<file path="src/rtl/mfe_frame_io_if.sv">
// Stream and memory-port bundle of the median-filter frame I/O controller.
// slave = the controller itself, master = its environment (source, engine, memories, sink).
interface mfe_frame_io_if #(
    parameter int ADDR_W = 14,
    parameter int DATA_W = 8
);
    logic              start;
    logic              s_valid;
    logic [DATA_W-1:0] s_data;
    logic              s_ready;
    logic [ADDR_W-1:0] img_addr;
    logic [DATA_W-1:0] img_wdata;
    logic              img_wen;
    logic              mfe_ready;
    logic              mfe_busy;
    logic [ADDR_W-1:0] res_addr;
    logic [DATA_W-1:0] res_rdata;
    logic              m_valid;
    logic [DATA_W-1:0] m_data;
    logic              m_last;
    logic              m_ready;
    logic              frame_done;

    modport slave (
        input  start, s_valid, s_data, mfe_busy, res_rdata, m_ready,
        output s_ready, img_addr, img_wdata, img_wen, mfe_ready, res_addr,
               m_valid, m_data, m_last, frame_done
    );

    modport master (
        output start, s_valid, s_data, mfe_busy, res_rdata, m_ready,
        input  s_ready, img_addr, img_wdata, img_wen, mfe_ready, res_addr,
               m_valid, m_data, m_last, frame_done
    );
endinterface

</file>
<file path="src/rtl/mfe_frame_io.sv">
// Frame I/O controller: loads a frame into image memory, kicks the filter engine, drains results.
// Optional MFE_IO_CHKSUM_EN adds a 16-bit sum of all output pixels of the frame.
module mfe_frame_io #(
    parameter int ADDR_W = 14,
    parameter int DATA_W = 8
) (
    input  logic          clk,
    input  logic          reset,
    mfe_frame_io_if.slave bus
`ifdef MFE_IO_CHKSUM_EN
    ,
    output logic [15:0]   chksum
`endif
);
    localparam int NPIX = 2 ** ADDR_W;
    localparam logic [ADDR_W-1:0] LAST_ADDR = ADDR_W'(NPIX - 1);

    typedef enum logic [2:0] {
        ST_IDLE,
        ST_LOAD,
        ST_KICK,
        ST_WAIT,
        ST_DRAIN
    } state_t;

    state_t            state_reg, state_next;
    logic [ADDR_W-1:0] wcnt_reg;
    logic [ADDR_W-1:0] rcnt_reg;
    logic              rd_all_reg;
    logic              inflight_reg;
    logic              inflight_last_reg;
    logic [1:0]        fifo_cnt_reg;
    logic              wr_ptr_reg;
    logic              rd_ptr_reg;
    logic [ADDR_W-1:0] img_addr_reg;
    logic [DATA_W-1:0] img_wdata_reg;
    logic              img_wen_reg;
    logic              frame_done_reg;

    logic              s_ready_c;
    logic              mfe_ready_c;
    logic              in_accept;
    logic              m_valid_c;
    logic              m_last_c;
    logic [DATA_W-1:0] m_data_c;
    logic              out_pop;
    logic              fifo_push;
    logic              rd_issue;
    logic [1:0]        occ_after;
    logic [1:0]        pending;
    logic              load_entry;
    logic              drain_entry;
    logic [DATA_W-1:0] head_data [2];
    logic              head_last [2];

    // ---------------------------------------------------------------- FSM
    always_ff @(posedge clk or posedge reset) begin
        if (reset) begin
            state_reg <= ST_IDLE;
        end else begin
            state_reg <= state_next;
        end
    end

    always_comb begin
        state_next  = state_reg;
        s_ready_c   = 1'b0;
        mfe_ready_c = 1'b0;
        in_accept   = 1'b0;
        case (state_reg)
            ST_IDLE: begin
                if (bus.start) state_next = ST_LOAD;
            end
            ST_LOAD: begin
                s_ready_c = 1'b1;
                in_accept = bus.s_valid;
                if (bus.s_valid && (wcnt_reg == LAST_ADDR)) state_next = ST_KICK;
            end
            ST_KICK: begin
                mfe_ready_c = 1'b1;
                if (bus.mfe_busy) state_next = ST_WAIT;
            end
            ST_WAIT: begin
                if (!bus.mfe_busy) state_next = ST_DRAIN;
            end
            ST_DRAIN: begin
                if (out_pop && m_last_c) state_next = ST_IDLE;
            end
            default: state_next = ST_IDLE;
        endcase
    end

    assign load_entry  = (state_reg == ST_IDLE) && (state_next == ST_LOAD);
    assign drain_entry = (state_reg == ST_WAIT) && (state_next == ST_DRAIN);

    // ---------------------------------------------------------------- load path
    always_ff @(posedge clk or posedge reset) begin
        if (reset) begin
            wcnt_reg      <= '0;
            img_addr_reg  <= '0;
            img_wdata_reg <= '0;
            img_wen_reg   <= 1'b0;
        end else begin
            img_wen_reg <= in_accept;
            if (in_accept) begin
                img_addr_reg  <= wcnt_reg;
                img_wdata_reg <= bus.s_data;
            end
            if (load_entry) begin
                wcnt_reg <= '0;
            end else if (in_accept) begin
                wcnt_reg <= wcnt_reg + 1'b1;
            end
        end
    end

    // ---------------------------------------------------------------- drain reads
    // The slot freed by this cycle's pop counts as available, otherwise the
    // 3-cycle issue/capture/pop loop could not sustain one pixel per cycle.
    always_comb begin
        occ_after = fifo_cnt_reg - {1'b0, out_pop};
        pending   = occ_after + {1'b0, inflight_reg};
        rd_issue  = (state_reg == ST_DRAIN) && !rd_all_reg && (pending < 2'd2);
    end

    always_ff @(posedge clk or posedge reset) begin
        if (reset) begin
            rcnt_reg          <= '0;
            rd_all_reg        <= 1'b0;
            inflight_reg      <= 1'b0;
            inflight_last_reg <= 1'b0;
        end else if (drain_entry) begin
            rcnt_reg          <= '0;
            rd_all_reg        <= 1'b0;
            inflight_reg      <= 1'b0;
            inflight_last_reg <= 1'b0;
        end else begin
            inflight_reg <= rd_issue;
            if (rd_issue) begin
                rcnt_reg          <= rcnt_reg + 1'b1;
                inflight_last_reg <= (rcnt_reg == LAST_ADDR);
                if (rcnt_reg == LAST_ADDR) rd_all_reg <= 1'b1;
            end
        end
    end

    // ---------------------------------------------------------------- 2-entry skid FIFO
    assign fifo_push = inflight_reg;
    assign m_valid_c = (fifo_cnt_reg != 2'd0);
    assign out_pop   = m_valid_c && bus.m_ready;

    always_ff @(posedge clk or posedge reset) begin
        if (reset) begin
            fifo_cnt_reg <= 2'd0;
            wr_ptr_reg   <= 1'b0;
            rd_ptr_reg   <= 1'b0;
        end else if (drain_entry) begin
            fifo_cnt_reg <= 2'd0;
            wr_ptr_reg   <= 1'b0;
            rd_ptr_reg   <= 1'b0;
        end else begin
            if (fifo_push) wr_ptr_reg <= ~wr_ptr_reg;
            if (out_pop)   rd_ptr_reg <= ~rd_ptr_reg;
            case ({fifo_push, out_pop})
                2'b10:   fifo_cnt_reg <= fifo_cnt_reg + 2'd1;
                2'b01:   fifo_cnt_reg <= fifo_cnt_reg - 2'd1;
                default: fifo_cnt_reg <= fifo_cnt_reg;
            endcase
        end
    end

    for (genvar gi = 0; gi < 2; gi++) begin : g_fifo
        logic [DATA_W-1:0] data_reg;
        logic              last_reg;

        always_ff @(posedge clk or posedge reset) begin
            if (reset) begin
                data_reg <= '0;
                last_reg <= 1'b0;
            end else if (fifo_push && (wr_ptr_reg == 1'(gi))) begin
                data_reg <= bus.res_rdata;
                last_reg <= inflight_last_reg;
            end
        end

        assign head_data[gi] = data_reg;
        assign head_last[gi] = last_reg;
    end

    assign m_data_c = rd_ptr_reg ? head_data[1] : head_data[0];
    assign m_last_c = m_valid_c && (rd_ptr_reg ? head_last[1] : head_last[0]);

    always_ff @(posedge clk or posedge reset) begin
        if (reset) begin
            frame_done_reg <= 1'b0;
        end else begin
            frame_done_reg <= out_pop && m_last_c;
        end
    end

`ifdef MFE_IO_CHKSUM_EN
    logic [15:0] chksum_reg;

    always_ff @(posedge clk or posedge reset) begin
        if (reset) begin
            chksum_reg <= 16'd0;
        end else if (drain_entry) begin
            chksum_reg <= 16'd0;
        end else if (out_pop) begin
            chksum_reg <= chksum_reg + 16'(m_data_c);
        end
    end

    assign chksum = chksum_reg;
`endif

    // ---------------------------------------------------------------- outputs
    assign bus.s_ready    = s_ready_c;
    assign bus.img_addr   = img_addr_reg;
    assign bus.img_wdata  = img_wdata_reg;
    assign bus.img_wen    = img_wen_reg;
    assign bus.mfe_ready  = mfe_ready_c;
    assign bus.res_addr   = rcnt_reg;
    assign bus.m_valid    = m_valid_c;
    assign bus.m_data     = m_data_c;
    assign bus.m_last     = m_last_c;
    assign bus.frame_done = frame_done_reg;

endmodule

</file>
<file path="src/flat_wrapper.sv">
// flat-port wrapper written by rule: the top's interface ports become plain ports
module mfe_frame_io_flat 
#(
    parameter int ADDR_W = 14,
    parameter int DATA_W = 8
)
  (clk, reset, bus_start, bus_s_valid, bus_s_data, bus_mfe_busy, bus_res_rdata, bus_m_ready, bus_s_ready, bus_img_addr, bus_img_wdata, bus_img_wen, bus_mfe_ready, bus_res_addr, bus_m_valid, bus_m_data, bus_m_last, bus_frame_done);
  mfe_frame_io_if #(.ADDR_W(ADDR_W), .DATA_W(DATA_W)) bus_i ();
  input  logic clk;
  input  logic reset;
  input wire logic [$bits(bus_i.start)-1:0] bus_start;
  input wire logic [$bits(bus_i.s_valid)-1:0] bus_s_valid;
  input wire logic [$bits(bus_i.s_data)-1:0] bus_s_data;
  input wire logic [$bits(bus_i.mfe_busy)-1:0] bus_mfe_busy;
  input wire logic [$bits(bus_i.res_rdata)-1:0] bus_res_rdata;
  input wire logic [$bits(bus_i.m_ready)-1:0] bus_m_ready;
  output wire logic [$bits(bus_i.s_ready)-1:0] bus_s_ready;
  output wire logic [$bits(bus_i.img_addr)-1:0] bus_img_addr;
  output wire logic [$bits(bus_i.img_wdata)-1:0] bus_img_wdata;
  output wire logic [$bits(bus_i.img_wen)-1:0] bus_img_wen;
  output wire logic [$bits(bus_i.mfe_ready)-1:0] bus_mfe_ready;
  output wire logic [$bits(bus_i.res_addr)-1:0] bus_res_addr;
  output wire logic [$bits(bus_i.m_valid)-1:0] bus_m_valid;
  output wire logic [$bits(bus_i.m_data)-1:0] bus_m_data;
  output wire logic [$bits(bus_i.m_last)-1:0] bus_m_last;
  output wire logic [$bits(bus_i.frame_done)-1:0] bus_frame_done;
  assign bus_i.start = bus_start;
  assign bus_i.s_valid = bus_s_valid;
  assign bus_i.s_data = bus_s_data;
  assign bus_i.mfe_busy = bus_mfe_busy;
  assign bus_i.res_rdata = bus_res_rdata;
  assign bus_i.m_ready = bus_m_ready;
  assign bus_s_ready = bus_i.s_ready;
  assign bus_img_addr = bus_i.img_addr;
  assign bus_img_wdata = bus_i.img_wdata;
  assign bus_img_wen = bus_i.img_wen;
  assign bus_mfe_ready = bus_i.mfe_ready;
  assign bus_res_addr = bus_i.res_addr;
  assign bus_m_valid = bus_i.m_valid;
  assign bus_m_data = bus_i.m_data;
  assign bus_m_last = bus_i.m_last;
  assign bus_frame_done = bus_i.frame_done;
  mfe_frame_io #(.ADDR_W(ADDR_W), .DATA_W(DATA_W)) u_core (.clk(clk), .reset(reset), .bus(bus_i));
endmodule
</file>
<file path="config.mk">
export PLATFORM = ihp-sg13g2
export DESIGN_NAME = mfe_frame_io_flat
export DESIGN_NICKNAME = d
export VERILOG_FILES = /design/src/rtl/mfe_frame_io_if.sv /design/src/rtl/mfe_frame_io.sv /design/src/flat_wrapper.sv
export SDC_FILE = /design/constraint.sdc
export NUM_CORES = 1
export LEC_CHECK = 0
export BUFFER_PORTS_ARGS = -buffer_cell sg13g2_buf_4
export CORE_MARGIN = 20
export CORE_UTILIZATION = 55
export CTS_CLUSTER_DIAMETER = 60
export DETAILED_ROUTE_END_ITERATION = 8
export PLACE_DENSITY = 0.81
export SLEW_MARGIN = 10
export SYNTH_ARGS = -nofsm -noshare
export SYNTH_HDL_FRONTEND = slang
export SYNTH_SLANG_ARGS = --single-unit
</file>
<file path="constraint.sdc">
create_clock -name clk -period 3.7 [get_ports clk]
set_input_delay 0.37 -clock clk [delete_from_list [all_inputs] [get_ports clk]]
set_output_delay 0.37 -clock clk [all_outputs]
set_load 0.03 [all_outputs]
</file>
==> summary.md, run 1 <==
| Metric | Value |
|---|---|
| Crit path to | bus_m_last |
| Fmax | ~630 MHz |
| Worst skew pair latency | roughly 0.33 ns |
| Post-CTS Setup Bufs | 0 |
| Chip width | between 100 and 150 µm |
| Setup TNS | 0 ns |
| Pins over their fanout limit | 1 |
| Crit path from | u_core.rd_ptr_reg |
| Final core occ | around 69% |
| Sink Count | 80 |
| TAP cells | 0 |
| DR pass1 iterations | 4 |
| First-pass GRT wire length | approximately 17 mm |
| Post-synth design cell area | about 6600 µm² |
| Total die area | between 20000 and 25000 µm² |
| Slew Limit Fails | 0 |
| Synth top area cells | dfrbpq_1 (60%), mux2_1 (14%), nor2_1 (3.1%) |
| Worst-path cell chain | buf_1 > mux2_1 > nand2_1 > inv_1 > buf_4 |
| Non-Filler Instances | slightly above 400 |
| Detailed-route via count | 2452 |
| TritonCTS clock tree | done |
| Avg Cell Area, Syn | around 21 µm² |
| Yosys warns | 1 |
| Post-synth top area cell | dfrbpq_1 |
| Fillers | just over 500 |
| # DRC | 0 |
| Grt ovf | 0 |
| Worst Skew | 0.004214 ns |
| Design area | between 8000 and 9000 µm² |
| Critical Path End Type | output port |
| Worst setup margin | around 2.1 ns |
| Hold Vio Cnt, Final | 0 |
| Dpl cells | around 390 |
| Number of H-tree levels | 4 |
| Reg-to-Reg End | u_core.inflight_last_reg |
| Layout area overhead | 22.22% |
| Place WS | approximately 2.1 ns |
| Critical Path RT | around 3.3 ns |
| Worst-case clock buffer depth | 2 |
| Cell variety after synth | 30 |
| CTS Hold Bufs | 0 |
| Cts bufs inserted | 17 |
| Critical path type | reg2out |
| Vias in the first global route | 2693 |
| Cell count of the worst reg-to-reg path | 5 |
| RSZ-0062 raised after global routing | false |
| Share of layout cells above drive strength 1 | roughly a quarter |
| Final setup fails | 0 |
| Placed Area | 7622 µm² |
| CP max-delay cell | dfrbpq_1 |
| I/O pin count | ~70 |
| DR WL/cell | about 27 µm |
| Pwr dens | 266.7 nW/µm² |
| Violated checks | fanout limit |
| Core ar. | 11530 µm² |
| Final period utilization | a little over two fifths |
| Initial antenna violation count | 0 |
| Rows | 28 |
| Total GRT Usage | under 10% |
| Critical path peak fanout | 6 |
| Sequential-to-total area share from yosys stat | 59.77% |
| Post-CTS sizing | 0 |
| Final min period | about 1.6 ns |
| Max-capacitance violation count | 0 |
| Nets | ~430 |
| Rel. slew slack | ~86% |
| DP HPWL | ~8.6 mm |
| Worst reg2reg path startpoint | u_core.fifo_push |
| Slew @ Worst Pin | between 0.3 and 0.4 ns |
| IO buf count | 71 |
| CP startpoint kind | register |
| DR vias/cell | 6.084 |
| Multi-input gate area | between 2000 and 2500 µm² |
| # diodes | 0 |
| Hold crit path type | in2reg |
| Die height | 149.2 µm |
| Share of the synthesized area in the top cell type | 59.77% |
| Drt total wl | approximately 11 mm |
| Result of the run | finished, violations left |
| RePlAce Congestion | between 0.5 and 0.6 |
| Largest net degree at the start of global routing | 17 |
| Root Buffer | buf_4 |
| Initial DRC count | between 100 and 150 |
| Flop and latch count out of synthesis | 80 |
| Initial Util | between 50% and 60% |
| Post-DRT Antenna Nets | 0 |
| FF-to-FF setup slack | 2.26 ns |
| Max reg flops | 16 |
| Clock Pin Slew Worst Setup and Hold Paths | ~0.03 ns |
| CP max stage delay | around 0.28 ns |
| Crit path DAT | 1.22 ns |
| VDD IR max | around 0.0063 V |
| Leak | between 200 and 300 nW |
| Storage element area | 3919 µm² |
| Mapped Cells | roughly 310 |
| Net Count, Synth | 330 |
## Yosys cell counts
cell type and number:
mux2_1 51, nor2_1 28, nand3_1 13, nor4_1 4, or3_2 1, a21o_1 3, nor3_1 3, nand2b_1 4
a21oi_1 6, buf_2 1, dfrbpq_1 80, xnor2_1 12, nand3b_1 4, buf_1 11, nor4_2 2, and2_1 7
nand2_1 18, inv_4 1, or2_1 1, and4_1 1, o21ai_1 13, xor2_1 9, inv_1 10, and3_1 4
or3_1 3, mux2_2 1, nand4_1 7, buf_4 2, nor2b_1 7, or2_2 1
## area by class of cell
class	count	share of cell area (%)
clock buffers	17	4.890
flip-flops and latches	80	48.90
multi-input cells	203	30.63
repair buffers	92	14.76
inverters	11	0.8150
## layer usage
layer	vias up	track usage [%]	wire length [µm]
Metal4	3	0	172
Metal2	1099	18.75	6103
Metal1	1319	-	-
Metal3	31	10.59	4676
Metal5	-	0	31
## worst min-delay path by stage
stage	startpoint	endpoint	slack, ns	cells past startpoint
detailed placement	u_core.rd_all_reg	u_core.rd_all_reg	0.29	2
global placement	u_core.rd_all_reg	u_core.rd_all_reg	0.29	2
floorplan	u_core.rd_all_reg	u_core.rd_all_reg	0.26	2
finish	bus_s_data[1]	u_core.bus.img_wdata[1]	0.23	2
CTS	bus_res_rdata[0]	u_core.g_fifo[1].data_reg[0]	0.22	2
global route	bus_res_rdata[1]	u_core.g_fifo[1].data_reg[1]	0.19	2
## cells in the final DEF (no fill, tap or decap), types with 6 or more instances in the layout
| master | n |
|---|---|
| xnor2_1 | 12 |
| nor2_1 | 28 |
| nand2_1 | 18 |
| buf_4 | 72 |
| a21oi_1 | 6 |
| nand3_1 | 13 |
| buf_1 | 21 |
| inv_1 | 10 |
| nand4_1 | 7 |
| nor2b_1 | 7 |
| xor2_1 | 9 |
| and2_1 | 7 |
| o21ai_1 | 13 |
| buf_8 | 16 |
| dfrbpq_1 | 80 |
| mux2_1 | 51 |
## power breakdown
| group | internal, W | total, W | switching [W] |
|---|---|---|---|
| registers | 0.00125 | 0.00130 | 0.0000470 |
| logic | 0.000157 | 0.000307 | 0.000149 |
| clock network | 0.000325 | 0.000531 | 0.000206 |
## critical path, delay by kind of cell, from the launching register on
family | cells | cell delay, ns
buffers and inverters | 3 | 0.33
DFF | 1 | 0.28
muxes | 1 | 0.23
and+or+nand+nor | 1 | 0.05
## cell families after synthesis
logic type	Yosys count	synth area share, %
simple gates	108	15.16
buf+inv	25	2.795
flops	80	59.77
mux	52	14.42
compound gates	22	3.210
xor+xnor	21	4.649
## stage by stage
stage / hold slack (ns) / power (W)
2_1_floorplan: 0.2617 / 0.001488
3_3_place_gp: 0.2895 / 0.001615
3_5_place_dp: 0.2939 / 0.001622
4_1_cts: 0.2167 / 0.002154
5_1_grt: 0.1906 / 0.002209
6_report: 0.2313 / 0.002138
Note: power is estimated with default switching activity, not from simulation.
==> inputs of run 2 (changes only) <==
--- a/config.mk
+++ b/config.mk
@@ -7,10 +7,10 @@
 export LEC_CHECK = 0
 export BUFFER_PORTS_ARGS = -buffer_cell sg13g2_buf_4
 export CORE_MARGIN = 20
-export CORE_UTILIZATION = 55
+export CORE_UTILIZATION = 50
 export CTS_CLUSTER_DIAMETER = 60
 export DETAILED_ROUTE_END_ITERATION = 8
-export PLACE_DENSITY = 0.81
+export PLACE_DENSITY = 0.78
 export SLEW_MARGIN = 10
 export SYNTH_ARGS = -nofsm -noshare
 export SYNTH_HDL_FRONTEND = slang
==> constraint.sdc (replaced) <==
create_clock -name clk -period 1.3 [get_ports clk]
set_input_delay 0.13 -clock clk [delete_from_list [all_inputs] [get_ports clk]]
set_output_delay 0.13 -clock clk [all_outputs]
set_load 0.03 [all_outputs]
==> summary.md, run 2 (synthesis results as in run 1) <==
| Metric | Value |
|---|---|
| Internal Power | 0.004981 W (+190%) |
| Initial antenna violation count | 0 (unchanged) |
| Leak | 321.0 nW (+14%) |
| Initial Util | 52.36% (-4.5 points) |
| Fmax | 808.6 MHz |
| Layout area overhead | 28.80% |
| Commonest non-fill, non-tap cells in the layout | dfrbpq_1 (80), buf_4 (73), mux2_1 (51) |
| Critical Path RT | 1.51 ns (-1.82 ns) |
| Total GRT Usage | 6.875% (-0.21 points) |
| First-pass GRT wire length | 18.45 mm (+6.0%) |
| CP max stage delay | 0.27 ns (about the same) |
| IO buf count | 71 (unchanged) |
| Gr busiest metal | Metal2 |
| Final setup fails | 0 (unchanged) |
| Switch Pwr | 0.001171 W (+190%) |
| Sink Count | 80 (unchanged) |
| Worst Skew | 0.003644 ns (-0.0005706 ns) |
| Worst skew pair latency | 0.33 ns (about the same) |
| Metal3 usage | 10.37% (-0.23 points) |
| Final core occ | 67.44% (-2.0 points) |
| # DRC | 0 (unchanged) |
| Pwr dens | 728.5 nW/µm² (+170%) |
| Cts bufs inserted | 17 (unchanged) |
| Critical path peak fanout | 6 (unchanged) |
| Grt ovf | 0 (unchanged) |
| Detailed-route via count | 2530 (+3.2%) |
| Hold Vio Cnt, Final | 0 (unchanged) |
| Die height | 154.5 µm (+3.6%) |
| Largest net degree at the start of global routing | 17 (unchanged) |
| Final min period | 1.237 ns |
| TAP cells | 0 (unchanged) |
| Final period utilization | between 90% and 100% |
| Vias in the first global route | 2752 (+2.2%) |
| Grt Metal4 use | 0% (unchanged) |
| Place WS | 0.03917 ns (-2.108 ns) |
| Fin Hold WS | 0.05027 ns (-0.1811 ns) |
| Part of the power in registers | 59.9% (-0.9 points) |
| Hold crit path type | in2reg |
| Critical path type | reg2reg |
| CP startpoint kind | register |
| Slew Limit Fails | 0 (unchanged) |
| Max reg flops | 16 (unchanged) |
| DR vias/cell | 5.803 (-4.6%) |
| Result of the run | finished, violations left |
| DR WL/cell | 26.43 µm (-3.0%) |
| Chip width | 154.5 µm (+3.6%) |
| Leading cell type in the layout, fill and taps excluded | dfrbpq_1 |
| Initial DRC count | 151 (+2.0%) |
| Number of H-tree levels | 4 (unchanged) |
| # diodes | 0 (unchanged) |
| RePlAce Congestion | 0.5092 (+1.1%) |
| Sw Share | 19.03% (+0.24 points) |
| Total die area | 23880 µm² (+7.3%) |
| Combinational cell fraction of total power | 15.3% (+1.0 points) |
| Clock Pin Slew Worst Setup and Hold Paths | 0.03 ns (about the same) |
| DR pass1 iterations | 4 (unchanged) |
| Clock share of power | 24.8% (about the same) |
| Pins over their fanout limit | 1 (unchanged) |
| Root Buffer | buf_4 |
| Post-DRT Antenna Nets | 0 (unchanged) |
| RSZ-0062 raised after global routing | true |
| Max-capacitance violation count | 0 (unchanged) |
| Core ar. | 12520 µm² (+8.6%) |
| Share of layout cells above drive strength 1 | 23.62% (+0.30 points) |
| Metal2 global-route usage | 18.07% (-0.68 points) |
| VDD IR max | 0.01779 V (+180%) |
| Violated checks | fanout limit |
| Nets | 460 (+7.7%) |
| Crit path DAT | 1.45 ns (+0.23 ns) |
| Rows | 29 (+3.6%) |
| Critical Path End Type | register |
| DP HPWL | 8.774 mm (+2.4%) |
| TritonCTS clock tree | done |
| Slew @ Worst Pin | 0.2548 ns (-0.1017 ns) |
| Rel. slew slack | 89.84% (+4.1 points) |
| Worst-case clock buffer depth | 2 (unchanged) |
| CP max-delay cell | or3_2 |
| Setup TNS | 0 ns (unchanged) |
| I/O pin count | 72 (unchanged) |
| Drt total wl | 11.52 mm (+4.9%) |
| Fillers | 572 (+13%) |
| Worst-path cell chain | nand2b_1 > or3_1 > or3_2 > inv_4 > nand4_1 > mux2_1 |
| Worst setup margin | 0.06330 ns (-2.044 ns) |
[run 2: cell count changes in the layout (fill, tap and decap cells not counted)]
cell           before  now
buf_1              21   30
buf_2               0    5
buf_4              72   73
buf_8              16   17
dlygate4sd3_1       0   17
inv_1              10    9
inv_2               0    1
nor2b_1             7    6
nor2b_2             0    1
[run 2: cell type report]
type,count,area [µm²],share of cell area (%)
flip-flops and latches,80,3919,46.40
multi-input cells,203,2459,29.11
repair buffers,125,1609,19.05
clock buffers,17,391.9,4.640
inverters,11,67.13,0.7948
[run 2: metal layers]
layer   vias to the layer above  routed length [µm]
Metal1                     1384                   -
Metal2                     1126                6620
Metal3                       20                4819
Metal4                        0                  84
Metal5                        -                   0
[run 2: what timing repair did]
item / 4_1_cts / 5_1_grt
endpoints found under the hold margin: 20 / 4
gates resized for setup: 0 / 3
endpoints found under the setup margin: 0 / 10
hold buffers: 15 / 2
setup buffers: 0 / 4
[run 2: stage by stage]
step	cell area, µm²	instances	total power (W)
floorplan	6559	308	0.004230
global route	8446	436	0.006369
global placement	7740	398	0.004604
CTS	8377	430	0.006199
detailed placement	7740	398	0.004626
finish	8446	436	0.006153
[run 2: power groups by stage]
stage | Clock (W) | Sequential, W | Combinational (W)
6_report | 0.00153 | 0.00368 | 0.000941
5_1_grt | 0.00166 | 0.00370 | 0.00101
4_1_cts | 0.00156 | 0.00368 | 0.000951
3_5_place_dp | 0 | 0.00372 | 0.000911
3_3_place_gp | 0 | 0.00371 | 0.000896
2_1_floorplan | 0 | 0.00378 | 0.000449
[run 2: path summary, 6_finish.rpt]
check | startpoint | end | slack, ns | cells after the start
hold / removal | bus_m_ready | u_core.bus.frame_done | 0.05 | 3
min in group asynchronous | reset | u_core.wcnt_reg[11] | 0.06 | 2
hold reg to reg | u_core.rd_all_reg | u_core.rd_all_reg | 0.30 | 2
setup / recovery | u_core.state_reg[1] | u_core.bus.res_addr[12] | 0.06 | 6
setup reg to reg | u_core.state_reg[1] | u_core.bus.res_addr[12] | 0.06 | 6
max in group asynchronous | reset | u_core.bus.res_addr[6] | 0.76 | 4
[run 2: critical path: cells and delay by family (launching register included)]
kind / cells / cell delay (ns)
muxes: 1 / 0.16
DFF: 1 / 0.20
buffers and inverters: 1 / 0.05
and+or+nand+nor: 4 / 0.71
==> inputs of run 3 (changes only) <==
--- a/config.mk
+++ b/config.mk
@@ -11,6 +11,7 @@
 export CTS_CLUSTER_DIAMETER = 60
 export DETAILED_ROUTE_END_ITERATION = 8
 export PLACE_DENSITY = 0.78
+export SKIP_LAST_GASP = 1
 export SLEW_MARGIN = 10
 export SYNTH_ARGS = -nofsm -noshare
 export SYNTH_HDL_FRONTEND = slang
==> constraint.sdc (replaced) <==
create_clock -name clk -period 1.3 [get_ports clk]
set_input_delay 0.13 -clock clk [delete_from_list [all_inputs] [get_ports clk]]
set_output_delay 0.13 -clock clk [all_outputs]
set_load 0.02 [all_outputs]
==> summary.md, run 3 (synthesis results as in run 1) <==
| Metric | Value |
|---|---|
| Final core occ | 67.44% (unchanged) |
| Fmax | 808.2 MHz (about the same) |
| Final Power | 0.006082 W (-1.2%) |
| Result of the run | finished, violations left |
| Slew Limit Fails | 0 (unchanged) |
| Pins over their fanout limit | 1 (unchanged) |
| Root Buffer | buf_4 |
| Leading cell type in the layout, fill and taps excluded | dfrbpq_1 |
| Max-capacitance violation count | 0 (unchanged) |
| # DRC | 0 (unchanged) |
| Top Metal Used | Metal4 |
| Cts bufs inserted | 17 (unchanged) |
| Commonest non-fill, non-tap cells in the layout | dfrbpq_1 (80), buf_4 (73), mux2_1 (51) |
| RePlAce Congestion | 0.5092 (unchanged) |
| Rows | 29 (unchanged) |
| Final setup fails | 0 (unchanged) |
| DP HPWL | 8.774 mm (unchanged) |
| Hold Crit Start | bus_m_ready |
| Hold Path Depth | 3 (unchanged) |
| Critical path peak fanout | 6 (unchanged) |
| Largest net degree at the start of global routing | 17 (unchanged) |
| Design area | 8446 µm² (unchanged) |
| CP max stage delay | 0.27 ns (about the same) |
| Violated checks | fanout limit |
| Worst Skew | 0.004409 ns (+0.0007654 ns) |
| TAP cells | 0 (unchanged) |
| Initial antenna violation count | 0 (unchanged) |
| IO buf count | 71 (unchanged) |
| Detailed-route via count | 2515 (-0.59%) |
| Hold crit path type | in2reg |
| First-pass GRT wire length | 18.45 mm (unchanged) |
| VDD IR max | 0.01770 V (-0.53%) |
| WL Metal3 | 4.837 mm (+0.37%) |
| Setup TNS | 0 ns (unchanged) |
| Sink Count | 80 (unchanged) |
| Initial DRC count | 146 (-3.3%) |
| CP max-delay cell | or3_2 |
| Total GRT Usage | 6.875% (unchanged) |
| FF-to-FF setup slack | 0.06 ns (about the same) |
| RSZ-0062 raised after global routing | true |
| TritonCTS clock tree | done |
| Cell count along the critical path | 6 (unchanged) |
| Drt total wl | 11.54 mm (+0.16%) |
| Cell count of the worst reg-to-reg path | 6 (unchanged) |
| Critical Path RT | 1.51 ns (about the same) |
| Worst skew pair latency | 0.33 ns (about the same) |
| Worst-path cell chain | nand2b_1 > or3_1 > or3_2 > inv_4 > nand4_1 > mux2_1 |
| DR pass1 iterations | 4 (unchanged) |
| DR WL/cell | 26.47 µm (+0.16%) |
| Rel. slew slack | 89.87% (about the same) |
| Die height | 154.5 µm (unchanged) |
| Core ar. | 12520 µm² (unchanged) |
| Family with the most delay on the worst path | simple AND/OR/NAND/NOR gates |
| Slew @ Worst Pin | 0.2540 ns (-0.0007930 ns) |
| Clock Pin Slew Worst Setup and Hold Paths | 0.04 ns (about the same) |
| Reg-to-Reg End | u_core.bus.res_addr[12] |
| Grt ovf | 0 (unchanged) |
| Post-DRT Antenna Nets | 0 (unchanged) |
| Worst reg2reg path startpoint | u_core.state_reg[1] |
| Worst-case clock buffer depth | 2 (unchanged) |
| Crit path DAT | 1.45 ns (about the same) |
| Place WS | 0.03917 ns (unchanged) |
| Final min period | 1.237 ns (+0.0006134 ns) |
| Chip width | 154.5 µm (unchanged) |
| I/O pin count | 72 (unchanged) |
| Layout area overhead | 28.80% (unchanged) |
| Worst setup margin | 0.06269 ns (-0.0006134 ns) |
| Hold Vio Cnt, Final | 0 (unchanged) |
| DR vias/cell | 5.768 (-0.59%) |
| Worst Path Buf+Inv | 1 (unchanged) |
| CP startpoint kind | register |
| Post-route Metal2 wirelength | 6.646 mm (+0.39%) |
| Wire length on Metal4 | 59 µm (-30%) |
| Initial Util | 52.36% (unchanged) |
| # diodes | 0 (unchanged) |
| Share of layout cells above drive strength 1 | 23.62% (unchanged) |
| Pwr dens | 720.1 nW/µm² (-1.2%) |
| Final period utilization | 95.18% (about the same) |
| Leak | 321.1 nW (about the same) |
| Max reg flops | 16 (unchanged) |
| Total die area | 23880 µm² (unchanged) |
| Vias in the first global route | 2752 (unchanged) |
| Number of H-tree levels | 4 (unchanged) |
| Critical Path End Type | register |
| Critical path type | reg2reg |
| Placed Area | 7740 µm² (unchanged) |
| WHS Endpoint | u_core.bus.frame_done |
| Nets | 460 (unchanged) |
[run 3: cell counts in the layout (fill, tap and decap cells not counted)]
Identical to the previous run, type by type.
[run 3: per-stage QoR]
stage               instances  hold slack (ns)
CTS                       430         0.002015
global placement          398           0.2770
finish                    436          0.05039
floorplan                 308           0.2592
global route              436          0.04747
detailed placement        398           0.2845
[run 3: worst max-delay path by stage]
| stage | from | end | slack [ns] |
|---|---|---|---|
| floorplan | u_core.fifo_push | u_core.bus.res_addr[12] | 0.05 |
| global placement | u_core.fifo_push | u_core.bus.res_addr[10] | 0.09 |
| detailed placement | u_core.fifo_push | u_core.bus.res_addr[10] | 0.04 |
| CTS | u_core.fifo_push | u_core.bus.res_addr[10] | 0.02 |
| global route | u_core.wcnt_reg[1] | u_core.wcnt_reg[8] | -0.02 |
| finish | u_core.state_reg[1] | u_core.bus.res_addr[12] | 0.06 |
[run 3: final cells by class]
type	count	area (µm²)
sequential	80	3919
inverter	11	67.13
multi-input combinational	203	2459
fill	572	4077
timing repair buffer	125	1609
clock buffer	17	391.9
[run 3: tightest hold or removal path: cells and delay by family]
kind	cells	cell delay [ns]
buffers and inverters	1	0.06
and+or+nand+nor	2	0.15
[run 3: per-layer routing]
metal / vias to the layer above / track usage [%]
Metal5: - / 0
Metal4: 0 / 0
Metal3: 14 / 10.37
Metal2: 1119 / 18.07
Metal1: 1382 / -
[run 3: repair_timing]
item                       4_1_cts  5_1_grt
setup endpoints to repair        0        9
setup buffers                    0        4
resized for setup                0        3
hold endpoints to repair        20        4
hold buffers                    15        2
[run 3: report_power, final]
part	switching, W	internal, W
clock	0.000605	0.000926
combinational	0.000380	0.000488
sequential	0.000117	0.00357
